--- config.mk ---
export PLATFORM = asap7
export DESIGN_NAME = product_accumulator_flat
export DESIGN_NICKNAME = d
export VERILOG_FILES = /design/src/rtl/product_accumulator_if.sv /design/src/rtl/product_accumulator.sv /design/src/flat_wrapper.sv
export SDC_FILE = /design/constraint.sdc
export NUM_CORES = 1
export LEC_CHECK = 0
export BUFFER_PORTS_ARGS = -buffer_cell BUFx2_ASAP7_75t_R
export CORE_MARGIN = 0.5
export CORE_UTILIZATION = 35
export CORNER = BC
export CTS_CLUSTER_SIZE = 24
export DETAILED_ROUTE_END_ITERATION = 8
export GPL_TIMING_DRIVEN = 1
export PLACE_DENSITY_LB_ADDON = 0.3
export SLEW_MARGIN = 20
export SYNTH_ARGS = -nofsm -noshare
export SYNTH_HDL_FRONTEND = slang
export SYNTH_SLANG_ARGS = --single-unit
export TNS_END_PERCENT = 5
--- constraint.sdc ---
# times in ps, capacitances in fF
create_clock -name clk -period 630 [get_ports clk]
set_clock_uncertainty 15 [all_clocks]
set_input_delay 31.5 -clock clk [delete_from_list [all_inputs] [get_ports clk]]
set_output_delay 31.5 -clock clk [all_outputs]
set_load 2 [all_outputs]
--- src/rtl/product_accumulator_if.sv ---
// Handshake bundle between the multiplier, the product accumulator and its consumer.
// The master modport is the side that feeds products in and takes results out.
interface product_accumulator_if #(
  parameter int PROD_W = 8,
  parameter int ACC_W  = 12,
  parameter int CNT_W  = 4
);
  logic              in_valid;
  logic              in_ready;
  logic [PROD_W-1:0] in_prod;
  logic              in_last;
  logic              abort;
  logic              out_valid;
  logic              out_ready;
  logic [ACC_W-1:0]  out_sum;
  logic [CNT_W-1:0]  out_count;
  logic              out_ovf;

  modport master (
    output in_valid, in_prod, in_last, abort, out_ready,
    input  in_ready, out_valid, out_sum, out_count, out_ovf
  );

  modport slave (
    input  in_valid, in_prod, in_last, abort, out_ready,
    output in_ready, out_valid, out_sum, out_count, out_ovf
  );
endinterface

--- src/rtl/product_accumulator.sv ---
// Sums a burst of unsigned products into one wrapped total with beat count and a
// sticky carry flag, then holds the result on a valid/ready handshake until taken.
module product_accumulator #(
  parameter int PROD_W    = 8,
  parameter int ACC_W     = 12,
  parameter int MAX_BEATS = 15,
  parameter int CNT_W     = 4
) (
  input  logic                  clk,
  input  logic                  rst,
  product_accumulator_if.slave  bus
);

  typedef enum logic [1:0] {
    IDLE  = 2'd0,
    ACCUM = 2'd1,
    DONE  = 2'd2
  } state_t;

  state_t            state, state_d;
  logic [ACC_W-1:0]  acc, acc_d;
  logic [CNT_W-1:0]  count, count_d;
  logic              ovf, ovf_d;

  logic [PROD_W-1:0] prod;
  logic [ACC_W:0]    sum_ext;
  logic [CNT_W-1:0]  count_inc;
  logic              accept;
  logic              take;

  // Handshake qualifiers are decoded from registered state, so no input reaches an output.
  assign bus.in_ready  = (state != DONE);
  assign bus.out_valid = (state == DONE);
  assign bus.out_sum   = acc;
  assign bus.out_count = count;
  assign bus.out_ovf   = ovf;

  assign prod      = bus.in_prod;
  assign accept    = bus.in_valid & bus.in_ready;
  assign take      = bus.out_valid & bus.out_ready;
  assign sum_ext   = {1'b0, acc} + (ACC_W+1)'(prod);
  assign count_inc = count + CNT_W'(1);

  always_comb begin
    // NOTE: every variable gets a default first so no path leaves it unassigned (no latch).
    state_d = state;
    acc_d   = acc;
    count_d = count;
    ovf_d   = ovf;

    unique case (state)
      IDLE: begin
        if (accept) begin
          acc_d   = ACC_W'(prod);
          count_d = CNT_W'(1);
          ovf_d   = 1'b0;
          if (bus.in_last || (MAX_BEATS == 1)) state_d = DONE;
          else                                 state_d = ACCUM;
        end
      end
      ACCUM: begin
        if (accept) begin
          acc_d   = sum_ext[ACC_W-1:0];
          count_d = count_inc;
          ovf_d   = ovf | sum_ext[ACC_W];
          if (bus.in_last || (count_inc == CNT_W'(MAX_BEATS))) state_d = DONE;
        end
      end
      DONE: begin
        if (take) begin
          state_d = IDLE;
          acc_d   = '0;
          count_d = '0;
          ovf_d   = 1'b0;
        end
      end
      default: begin
        state_d = IDLE;
        acc_d   = '0;
        count_d = '0;
        ovf_d   = 1'b0;
      end
    endcase

    // Abort outranks any beat or take in the same cycle.
    if (bus.abort) begin
      state_d = IDLE;
      acc_d   = '0;
      count_d = '0;
      ovf_d   = 1'b0;
    end
  end

  always_ff @(posedge clk) begin
    // NOTE: state registers use non-blocking assignment so all of them update together.
    if (rst) begin
      state <= IDLE;
      acc   <= '0;
      count <= '0;
      ovf   <= 1'b0;
    end else begin
      state <= state_d;
      acc   <= acc_d;
      count <= count_d;
      ovf   <= ovf_d;
    end
  end

endmodule
--- src/flat_wrapper.sv ---
// flat-port wrapper written by rule: the top's interface ports become plain ports
module product_accumulator_flat 
#(
  parameter int PROD_W    = 8,
  parameter int ACC_W     = 12,
  parameter int MAX_BEATS = 15,
  parameter int CNT_W     = 4
)
  (clk, rst, bus_in_valid, bus_in_prod, bus_in_last, bus_abort, bus_out_ready, bus_in_ready, bus_out_valid, bus_out_sum, bus_out_count, bus_out_ovf);
  product_accumulator_if #(.PROD_W(PROD_W), .ACC_W(ACC_W), .CNT_W(CNT_W)) bus_i ();
  input  logic clk;
  input  logic rst;
  input wire logic [$bits(bus_i.in_valid)-1:0] bus_in_valid;
  input wire logic [$bits(bus_i.in_prod)-1:0] bus_in_prod;
  input wire logic [$bits(bus_i.in_last)-1:0] bus_in_last;
  input wire logic [$bits(bus_i.abort)-1:0] bus_abort;
  input wire logic [$bits(bus_i.out_ready)-1:0] bus_out_ready;
  output wire logic [$bits(bus_i.in_ready)-1:0] bus_in_ready;
  output wire logic [$bits(bus_i.out_valid)-1:0] bus_out_valid;
  output wire logic [$bits(bus_i.out_sum)-1:0] bus_out_sum;
  output wire logic [$bits(bus_i.out_count)-1:0] bus_out_count;
  output wire logic [$bits(bus_i.out_ovf)-1:0] bus_out_ovf;
  assign bus_i.in_valid = bus_in_valid;
  assign bus_i.in_prod = bus_in_prod;
  assign bus_i.in_last = bus_in_last;
  assign bus_i.abort = bus_abort;
  assign bus_i.out_ready = bus_out_ready;
  assign bus_in_ready = bus_i.in_ready;
  assign bus_out_valid = bus_i.out_valid;
  assign bus_out_sum = bus_i.out_sum;
  assign bus_out_count = bus_i.out_count;
  assign bus_out_ovf = bus_i.out_ovf;
  product_accumulator #(.PROD_W(PROD_W), .ACC_W(ACC_W), .MAX_BEATS(MAX_BEATS), .CNT_W(CNT_W)) u_core (.clk(clk), .rst(rst), .bus(bus_i));
endmodule
-- After elaboration in Yosys (flattened, before gate mapping)
Index checks and enable logic that the tools add are counted.
- bitwise operators: 3
- mux-type cells: 18
- equal/unequal tests: 8
- add/subtract/negate cells: 2
- reduce and logical (&&, ||, !) cells: 5
- operator list (operator ; number):
    2-to-1 mux 12 bit ; 3
    one-hot mux 12 bit (3 select lines) ; 1
    adder 12 x 8 -> 13 bit ; 1
    2-to-1 mux 4 bit ; 3
    one-hot mux 4 bit (3 select lines) ; 1
    2-to-1 mux 2 bit ; 5
    != test 2 x 1 -> 1 bit, second input constant ; 3
    one-hot mux 2 bit (3 select lines) ; 1
    adder 4 x 1 -> 4 bit, second input constant ; 1
    == test 4 bit, second input constant ; 1
    != test 2 bit, second input constant ; 2
    AND reduction 4 bit ; 1
    2-to-1 mux 1 bit ; 3
    one-hot mux 1 bit (3 select lines) ; 1
    AND reduction 3 bit ; 1
    AND 1 bit ; 2
    == test 2 x 1 -> 1 bit, second input constant ; 1
    == test 2 bit, second input constant ; 1
    logical NOT 2 bit ; 1
    OR reduction 2 bit ; 1
    logical OR 1 bit ; 1
    OR 1 bit ; 1
- output and inout port bits: 19
- flip-flop bits (word level): 19
- logic and storage cells: 40
- bits of input ports: 14

-- Longest topological paths before layout
Gate-level depths: netlist of run 1.
- word-level depth: 6
- gate-level depth with buffers: 10
- mapped depth without buffers: 10

-- Worst setup path before layout of run 1
Ideal clock, no wire load.
- path type: register to register
- start: register u_core.acc[0], in the netlist u_core.bus.out_sum[0]
- end: register u_core.acc[10], in the netlist u_core.bus.out_sum[10]
- data required time: 600.1 ps
- buffers on the path: 0
- library setup time: 14.9 ps
- arrival: 224.3 ps
- cell stages (with the launch flop): 11
- slack: 375.8 ps
- period minus slack after synthesis: 254.2 ps
- cell sequence: DFFHQNx1 -> INVx2 -> AND2x2 -> FAx1 -> INVx1 -> MAJx2 -> AO221x1 -> AND5x1 -> OA211x2 -> XNOR2x1 -> AND2x4
- longest elaborated chain between the ends: 3
- ends and longest elaborated chain (element ; RTL line ; text):
    start: declaration ; product_accumulator.sv:21 ; logic [ACC_W-1:0] acc, acc_d;
    start signal: assignment ; product_accumulator.sv:98 ; acc <= '0;
    start signal: assignment ; product_accumulator.sv:103 ; acc <= acc_d;
    adder 12 x 8 -> 13 bit ; product_accumulator.sv:41 ; assign sum_ext = {1'b0, acc} + (ACC_W+1)'(prod);
    2-to-1 mux 12 bit ; product_accumulator.sv:62 ; if (accept) begin
    one-hot mux 12 bit (3 select lines) ; product_accumulator.sv:51 ; unique case (state)
No other way between the ends. The select of a mux whose other input is x is not followed.
A chain may end at the register's enable or synchronous reset.

-- Worst setup path after layout of run 1
Ends and elaborated chain as after synthesis.

==> impl_metrics.tcl, run 1 <==
set metrics [dict create \
    synth_seq_area_share 0.255 \
    cts.path.max_buffers 2 \
    finalHoldViolCount 0 \
    num_antenna_cells 0 \
    place_ws_ps 371 \
    p_sw_uw 32.0 \
    status "finished, final reports clean" \
    ir_worst_vdd_mv 1.28 \
    die-area_sq_um 78.9 \
    postCtsHoldBufs 0 \
    m3WireLength_um 206 \
    row_count 29 \
    postLayoutCoreUtil 0.422 \
    design_area_sq_um 25.9 \
    arrival_ps 270 \
    largest_fanout_on_the_critical_path 5 \
    via_count 1689 \
    clkLatencyLatePin_ps 35 \
    critical_path.max_stage_delay_ps 43 \
    maximum_level_of_the_cts_h_tree 1 \
    flow.area_growth_from_synthesis_pct 18.9 \
    cts_resized 0 \
    cts_made_buffers 3 \
    die-width_um 8.88 \
    clock_slew_at_the_register_clock_pins_of_the_worst_setup_and_hold_paths_ps 25 \
    report.final.setup_viol 0 \
    buffer_ports.inserted 32 \
    critical_path.n_buffers_inverters 2 \
    core_area_sq_um 61.3 \
    nNetsFinal 231 \
    number_of_buffers_inserted_by_post_cts_setup_repair 0 \
    fin_setup_tns_ps 0 \
    most-common-layout-cells "35 x BUFx2_ASAP7_75t_R, 20 x INVx1_ASAP7_75t_R, 19 x DFFHQNx1_ASAP7_75t_R" \
    detailedPlacementHpwl_um 318 \
    yosys_warnings 1 \
    layout_worst_path_cycle_share 0.408 \
    globalplace.congestion 0.509 \
    synthesis.area_per_instance_sq_um 0.118 \
    power.switching_fraction 0.289 \
    finalNonFillerCells 273 \
    netlist_area_sq_um 21.8 \
    grt_pass1_vias 1587 \
    drv_slew 0 \
    mostFrequentLayoutCell "BUFx2_ASAP7_75t_R" \
    grt_setup_unrepaired "false" \
    max-slew-margin-rel 0.767 \
    detail_route.first_pass.iterations 2 \
    pin_count_of_the_biggest_net_entering_global_routing 15 \
    crit_path_top_delay_cell "DFFHQNx1_ASAP7_75t_R" \
    timing_worst_setup_path_type "flop to flop" \
    numClockSinks 19 \
    final_period_minus_worst_setup_slack_ps 257 \
    postSynthRegisterBits 19 \
    drive_above_1_share 0.451 \
    die_height_um 8.88 \
    p_leak_nw 17.0 \
    critical_path.cell_chain "INVx2, AND2x2, FAx1, INVx1, MAJx2, AO221x1, AND5x1, OA211x2, XNOR2x1, AND2x4" \
    internal_power_uw 78.8 \
    timing.critical_path.to_type "flop" \
    synthesis.instances 184 \
    grt.total_usage 0.0666 \
    clockPowerShare 0.294 \
    place_inst 269 \
    routedWlPerCell_um 1.48 \
    number_of_distinct_library_cells_after_synthesis 37 \
    worst_pin_slew_ps 74.6 \
    detail_route.iter0.violations 32 \
    avgViaCountPerCell 6.19 \
    critical_path.startpoint_type "flop" \
    maxCapViolCount 0 \
    placement.cell_area_sq_um 25.4 \
    routed_length_on_m2_um 168 \
    power_frac_comb 0.264 \
    hold_path_class "primary input to flop" \
    totalWireLength_um 405 \
    route.antenna.remaining_nets 0 \
    clk_root_buffer_cell "BUFx2_ASAP7_75t_R" \
    boundaryPins 33 \
    cts_tree "done" \
    grt_pass1_wl_um 669 \
    global_route.overflow_total 0 \
    drc 0 \
    crit_family "simple AND/OR/NAND/NOR gates" \
    power-per-cell-area_nw_per_um2 4280 \
    maxClockFrequency_mhz 3890 \
    m4WireLength_um 18 \
    worst_slack_ps 373 \
    syn_nets 199 \
    power.share.sequential 0.442 \
    worst-endpoint-required_ps 643 \
    effective_utilization_at_floorplan 0.355 \
]
==> power by group through the flow <==
stage / Clock (mW) / Sequential (mW) / Combinational, mW
3_3_place_gp: 0 / 0.0508 / 0.0293
3_5_place_dp: 0 / 0.0508 / 0.0292
6_report: 0.0326 / 0.0489 / 0.0292
2_1_floorplan: 0 / 0.0502 / 0.0236
5_1_grt: 0.0343 / 0.0491 / 0.0305
4_1_cts: 0.0330 / 0.0490 / 0.0293
==> layout make-up <==
class                      count  area (sq um)
clock buffer                   4         0.452
fill                         336          35.4
inverter                      28          1.41
multi-input combinational    132          14.4
sequential                    19          5.54
tap                           58          1.69
timing repair buffer          32          2.33
==> state kept, by name, indices dropped and copies added, names as in the netlist <==
signal / flops
u_core.bus.out_sum: 12
u_core.bus.out_ovf: 1
u_core.state: 2
u_core.bus.out_count: 4
==> worst min-delay path, cell delays in order <==
cell and delay, ps:
BUFx2_ASAP7_75t_R 12, AND3x1_ASAP7_75t_R 11, AO32x1_ASAP7_75t_R 13
==> cells in the mapped netlist (all sizes together) <==
master	number	area [sq um]
NAND2	8	0.700
XOR2	1	0.160
AOI211	1	0.175
DFFHQN	19	5.54
AO22	4	0.539
FA	1	0.204
AND5	4	0.467
AOI21	1	0.117
OA21	6	0.612
XNOR2	12	1.98
AND3	11	0.962
OR5	1	0.117
OR4	1	0.102
OA211	7	0.816
OR3	6	0.539
OR2	6	0.525
BUF	5	0.365
AO221	6	0.875
MAJ	2	0.262
NAND3	1	0.160
NOR3	1	0.160
AO21	16	1.41
AND2	19	1.72
AND4	6	0.612
OA31	1	0.219
OAI21	2	0.233
INV	28	1.41
AO32	2	0.233
NOR2	6	0.525
==> metal layers <==
metal  share of wire  up-vias  global-route usage
M5             0.030        0              0.0205
M1                 -      696                   -
M7                 0        -                   0
M4             0.044       23              0.0164
M6                 0        0                   0
M3              0.51       65               0.141
M2              0.41      905               0.144
==> final timing paths <==
path | slack [ps] | startpoint | cells past startpoint | to
worst max-delay path | 373 | u_core.bus.out_sum[0] | 10 | u_core.bus.out_sum[10]
worst min-delay path | 4 | bus_in_valid | 3 | u_core.bus.out_sum[3]
worst max register to register | 373 | u_core.bus.out_sum[0] | 10 | u_core.bus.out_sum[10]
worst min register to register | 33 | u_core.bus.out_ovf | 2 | u_core.bus.out_ovf
==> metrics by stage <==
stage               hold WS (ps)  total power [mW]
floorplan                   28.7            0.0738
global placement            31.4            0.0800
detailed placement          32.0            0.0800
CTS                         4.40             0.111
global route                4.53             0.114
finish                      4.49             0.111
==> kinds of logic after synthesis <==
| family | after synthesis | synth area share |
|---|---|---|
| buffers and inverters | 33 | 0.0818 |
| adders and majority gates | 3 | 0.0214 |
| AOI/OAI and AO/OA | 46 | 0.241 |
| DFF | 19 | 0.255 |
| and+or+nand+nor | 70 | 0.303 |
| xor gates and xnor gates | 13 | 0.0985 |
No activity file was read; power rests on OpenSTA's default activity.
==> inputs of run 2 (changes only) <==
clock period = 230 ps   (was 630 ps; I/O delays follow)
==> run 2 against run 1 <==
Compared with the run above:
- the run now ends with negative setup slack unresolved
- via count is 7.5% higher
- register-to-register slack got worse by 380 ps
- first-iteration DRC count decreased by 13%
- power grew to 3.1 times the previous value
- utilization rose by 3.9 points
- worst setup slack got worse by 380 ps
- critical path type unchanged
==> impl_metrics.tcl, run 2 (synthesis gave the netlist of run 1 again) <==
set metrics [dict create \
    max-slew-margin-rel 0.874 \
    grt_pass1_vias 1758 \
    global_route.overflow_total 0 \
    totalWireLength_um 439 \
    place_inst 280 \
    grt_setup_unrepaired "true" \
    grt_pass1_wl_um 728 \
    core_area_sq_um 61.3 \
    largest_fanout_on_the_critical_path 3 \
    numClockSinks 19 \
    status "finished with violations" \
    buffer_ports.inserted 32 \
    die_height_um 8.88 \
    routedWlPerCell_um 1.49 \
    power.switching_fraction 0.273 \
    clkLatencyLatePin_ps 36 \
    most-common-layout-cells "45 x BUFx2_ASAP7_75t_R, 20 x INVx1_ASAP7_75t_R, 19 x DFFHQNx1_ASAP7_75t_R" \
    hold_path_class "primary input to flop" \
    design_area_sq_um 28.3 \
    p_total_uw 347 \
    effective_utilization_at_floorplan 0.355 \
    m4WireLength_um 26 \
    critical_path.startpoint_type "flop" \
    worst_slack_ps -7.25 \
    ir_worst_vdd_mv 3.80 \
    detail_route.first_pass.iterations 2 \
    power-per-cell-area_nw_per_um2 12300 \
    nNetsFinal 253 \
    power.share.sequential 0.383 \
    drv_slew 0 \
    detailedPlacementHpwl_um 339 \
    power_frac_comb 0.268 \
    largest_register_ffs 12 \
    arrival_ps 251 \
    maxClockFrequency_mhz 4210 \
    report.final.setup_viol 5 \
    grt.total_usage 0.0729 \
    critical_path.most_common_cell "AND2x4_ASAP7_75t_R" \
    layout_worst_path_cycle_share 1.03 \
    avgViaCountPerCell 6.16 \
    timing_worst_setup_path_type "flop to flop" \
    clockPowerShare 0.350 \
    cts.path.max_buffers 2 \
    cts_made_buffers 3 \
    placement.cell_area_sq_um 26.4 \
    maximum_level_of_the_cts_h_tree 1 \
    violations "negative setup slack" \
    drive_above_1_share 0.511 \
    p_sw_uw 94.8 \
    m3WireLength_um 226 \
    clock_slew_at_the_register_clock_pins_of_the_worst_setup_and_hold_paths_ps 28 \
    detail_route.iter0.violations 28 \
    finalHoldViolCount 0 \
    p_leak_nw 19.1 \
    boundaryPins 33 \
    globalplace.congestion 0.526 \
    timing.critical_path.to_type "flop" \
    mostFrequentLayoutCell "BUFx2_ASAP7_75t_R" \
    cts_tree "done" \
    clk_root_buffer_cell "BUFx2_ASAP7_75t_R" \
    worst-endpoint-required_ps 244 \
    critical_path.max_stage_delay_ps 44 \
    die-width_um 8.88 \
    die-area_sq_um 78.9 \
    route.antenna.remaining_nets 0 \
    finalNonFillerCells 295 \
    internal_power_uw 252 \
    maxCapViolCount 0 \
    routed_length_on_m2_um 172 \
    worst_pin_slew_ps 40.4 \
    num_antenna_cells 0 \
    flow.area_growth_from_synthesis_pct 29.9 \
    row_count 29 \
    drc 0 \
    pin_count_of_the_biggest_net_entering_global_routing 14 \
    via_count 1816 \
    final_period_minus_worst_setup_slack_ps 237 \
    critical_path.cell_chain "INVx2, AND2x4, FAx1, INVx1, MAJx2, AO221x1, AND5x2, OA211x2, XNOR2x1, AND2x4" \
    crit_path_top_delay_cell "DFFHQNx1_ASAP7_75t_R" \
]
## run 2: power groups by stage
| stage | Sequential [mW] | Clock (mW) | Combinational, mW |
|---|---|---|---|
| global route | 0.133 | 0.126 | 0.0966 |
| global placement | 0.138 | 0 | 0.0874 |
| detailed placement | 0.138 | 0 | 0.0875 |
| floorplan | 0.137 | 0 | 0.0649 |
| finish | 0.133 | 0.121 | 0.0929 |
| CTS | 0.133 | 0.123 | 0.0923 |
## run 2: layout make-up
cell class / count / area, sq um
Timing Repair Buffer: 54 / 4.11
Fill cell: 355 / 33.1
Sequential cell: 19 / 5.54
Inverter: 28 / 1.41
Clock buffer: 4 / 0.656
Multi-Input combinational cell: 132 / 14.8
Tap cell: 58 / 1.69
## run 2: timing repair
| action | CTS | global route |
|---|---|---|
| hold buffers | 10 | 0 |
| gates resized for setup | 1 | 1 |
| setup buffers | 1 | 0 |
| hold endpoints to repair | 5 | 0 |
| setup endpoints to repair | 5 | 6 |
| pin swaps | 9 | 4 |
| cloned | 0 | 0 |
## run 2: stage by stage
stage | hold slack [ps] | setup TNS (ps) | setup WS, ps | utilization
floorplan | 8.65 | -66.8 | -24.1 | -
global placement | 24.5 | -48.6 | -18.1 | 0.431
detailed placement | 24.9 | -49.8 | -18.8 | 0.431
CTS | 0.345 | -35.1 | -9.98 | 0.458
global route | 1.19 | -64.3 | -15.0 | 0.461
finish | 1.27 | -26.8 | -7.25 | 0.461
## run 2: worst max-delay path: cells and delay by family, from the launching register on
kind                     cells  cell delay [ps]
adder cells (fa/ha/maj)      2               33
buffers and inverters        2               21
flip-flops                   1               44
AND/OR/NAND/NOR              3               56
XOR/XNOR                     1               16
AO/OA/AOI/OAI                2               44
## run 2: path summary, 6_finish.rpt
kind	startpoint	end	slack, ps	cells after the start
worst min-delay path	bus_in_prod[6]	u_core.bus.out_sum[6]	1	3
worst min register to register	u_core.bus.out_ovf	u_core.bus.out_ovf	32	2
worst max-delay path	u_core.bus.out_sum[0]	u_core.bus.out_sum[10]	-7	10
worst max register to register	u_core.bus.out_sum[0]	u_core.bus.out_sum[10]	-7	10
## run 2: layer usage
layer | track usage | vias up | share of wire
M1 | - | 741 | -
M2 | 0.157 | 974 | 0.39
M3 | 0.156 | 79 | 0.51
M4 | 0.0154 | 22 | 0.059
M5 | 0.0227 | 0 | 0.032
M6 | 0 | 0 | 0
M7 | 0 | - | 0
==> inputs of run 3 (changes only) <==
CORE_UTILIZATION = 50   (was 35)
==> run 3 against run 2 <==
Compared with the run above:
- the run still ends with negative setup slack unresolved
- die area fell by 27%
- combinational power rose by 0.8%
- utilization rose by 20 points
- power fell by 8.6%
- hold slack got worse by 0.14 ps
- wire length fell by 5.0%
- register-to-register slack barely moved
- global-route usage rose by 2.6 points
- largest power group unchanged
==> impl_metrics.tcl, run 3 (synthesis gave the netlist of run 1 again) <==
set metrics [dict create \
    p_leak_nw 19.2 \
    largest_register_ffs 12 \
    p_total_uw 317 \
    worst_pin_slew_ps 38.7 \
    critical_path.startpoint_type "flop" \
    ir_worst_vdd_mv 3.00 \
    cts.path.max_buffers 2 \
    grt_pass1_vias 1740 \
    avgViaCountPerCell 6.18 \
    worst_slack_ps -7.67 \
    finalNonFillerCells 288 \
    max-slew-margin-rel 0.879 \
    clock_slew_at_the_register_clock_pins_of_the_worst_setup_and_hold_paths_ps 27 \
    maximum_level_of_the_cts_h_tree 1 \
    worst_hold_startpoint "bus_in_prod[6]" \
    finalHoldViolCount 0 \
    globalRoutem2Util 0.219 \
    report.final.setup_viol 5 \
    pin_count_of_the_biggest_net_entering_global_routing 12 \
    grt_pass1_wl_um 730 \
    gr-max-usage-layer "M2" \
    ff2ff_path_depth 10 \
    drive_above_1_share 0.517 \
    clk_root_buffer_cell "BUFx2_ASAP7_75t_R" \
    drc 0 \
    place_ws_ps -19.8 \
    whs_ps 1.13 \
    global_route.overflow_total 0 \
    final_period_minus_worst_setup_slack_ps 238 \
    arrival_ps 251 \
    totalWireLength_um 417 \
    maxClockFrequency_mhz 4210 \
    die_height_um 7.60 \
    postLayoutCoreUtil 0.658 \
    cts_made_buffers 3 \
    detailedPlacementHpwl_um 318 \
    largest_fanout_on_the_critical_path 3 \
    groute.layer.m4.usage 0.0218 \
    die-width_um 7.60 \
    status "finished with violations" \
    most-common-layout-cells "45 x BUFx2_ASAP7_75t_R, 20 x INVx1_ASAP7_75t_R, 18 x DFFHQNx1_ASAP7_75t_R" \
    drv_slew 0 \
    clkLatencyLatePin_ps 35 \
    effective_utilization_at_floorplan 0.514 \
    routedWlPerCell_um 1.45 \
    flow.area_growth_from_synthesis_pct 28.1 \
    route.antenna.remaining_nets 0 \
    m4WireLength_um 28 \
    die-area_sq_um 57.7 \
    grt_setup_unrepaired "true" \
    numClockSinks 19 \
    power-per-cell-area_nw_per_um2 11400 \
    maxCapViolCount 0 \
    mostFrequentLayoutCell "BUFx2_ASAP7_75t_R" \
    m3WireLength_um 211 \
    buffer_ports.inserted 32 \
    num_antenna_cells 0 \
    timing.critical_path.to_type "flop" \
    routed_length_on_m2_um 163 \
    place_inst 273 \
    layout_worst_path_cycle_share 1.03 \
    nNetsFinal 256 \
    globalplace.congestion 0.498 \
    detail_route.iter0.violations 33 \
    hold_path_class "primary input to flop" \
    r2r-end "u_core.bus.out_sum[10]" \
    core_area_sq_um 42.3 \
    grt.total_usage 0.0986 \
    detail_route.first_pass.iterations 2 \
    timing_worst_setup_path_type "flop to flop" \
    boundaryPins 33 \
    grt.m3_usage 0.205 \
    cts_tree "done" \
    min_delay_worst_endpoint "u_core.bus.out_sum[6]" \
    hold_path_depth 3 \
    crit-reg2reg-launch "u_core.bus.out_sum[0]" \
    violations "negative setup slack" \
    worst-endpoint-required_ps 244 \
    via_count 1780 \
    row_count 24 \
    reg2reg_setup_slack_ps -8 \
]
[run 3: repair_timing]
item	in CTS	in global routing
setup endpoints to repair	5	7
gates resized for setup	1	1
setup buffers	1	0
hold buffers	10	0
pin swaps	8	3
endpoints found under the hold margin	5	0
[run 3: worst max-delay path by stage]
stage	start	end	slack [ps]	cells after the start
floorplan	u_core.bus.out_sum[0]	u_core.bus.out_sum[10]	-24	10
global placement	u_core.bus.out_sum[0]	u_core.bus.out_sum[10]	-17	10
detailed placement	u_core.bus.out_sum[0]	u_core.bus.out_sum[10]	-20	10
CTS	u_core.bus.out_sum[0]	u_core.bus.out_sum[10]	-9	10
global route	u_core.bus.out_sum[0]	u_core.bus.out_sum[10]	-14	10
finish	u_core.bus.out_sum[0]	u_core.bus.out_sum[10]	-8	10
[run 3: layout make-up]
type	count	area [sq um]
Tap cell	48	1.40
Fill cell	231	14.5
Clock buffer	4	0.452
Multi-Input combinational cell	132	14.7
Inverter	28	1.41
Sequential cell	19	5.55
Timing Repair Buffer	57	4.37
[run 3: report_power, final]
part | total (mW) | switching (mW) | internal (mW)
Sequential | 0.133 | 0.00434 | 0.129
Combinational | 0.0936 | 0.0444 | 0.0492
Clock | 0.0906 | 0.0434 | 0.0472
Total | 0.317 | 0.0921 | 0.225
[run 3: critical path, stage by stage (launching register included)]
cell,delay [ps]
DFFHQNx1_ASAP7_75t_R,44
INVx2_ASAP7_75t_R,9
AND2x4_ASAP7_75t_R,14
FAx1_ASAP7_75t_R,15
INVx1_ASAP7_75t_R,11
MAJx2_ASAP7_75t_R,19
AO221x1_ASAP7_75t_R,22
AND5x2_ASAP7_75t_R,27
OA211x2_ASAP7_75t_R,23
XNOR2x1_ASAP7_75t_R,16
AND2x4_ASAP7_75t_R,15
[run 3: through the flow]
stage          instance area [sq um]  TNS, ps
6_report                        27.9    -18.9
2_1_floorplan                   21.8    -66.8
4_1_cts                         27.8    -22.4
3_5_place_dp                    26.4    -54.5
3_3_place_gp                    26.4    -42.0
5_1_grt                         27.9    -59.8
[run 3: layer usage]
metal / up-vias / part of all wire
M2: 932 / 0.39
M6: 0 / 0
M4: 21 / 0.067
M1: 745 / -
M3: 82 / 0.51
M7: - / 0
M5: 0 / 0.031
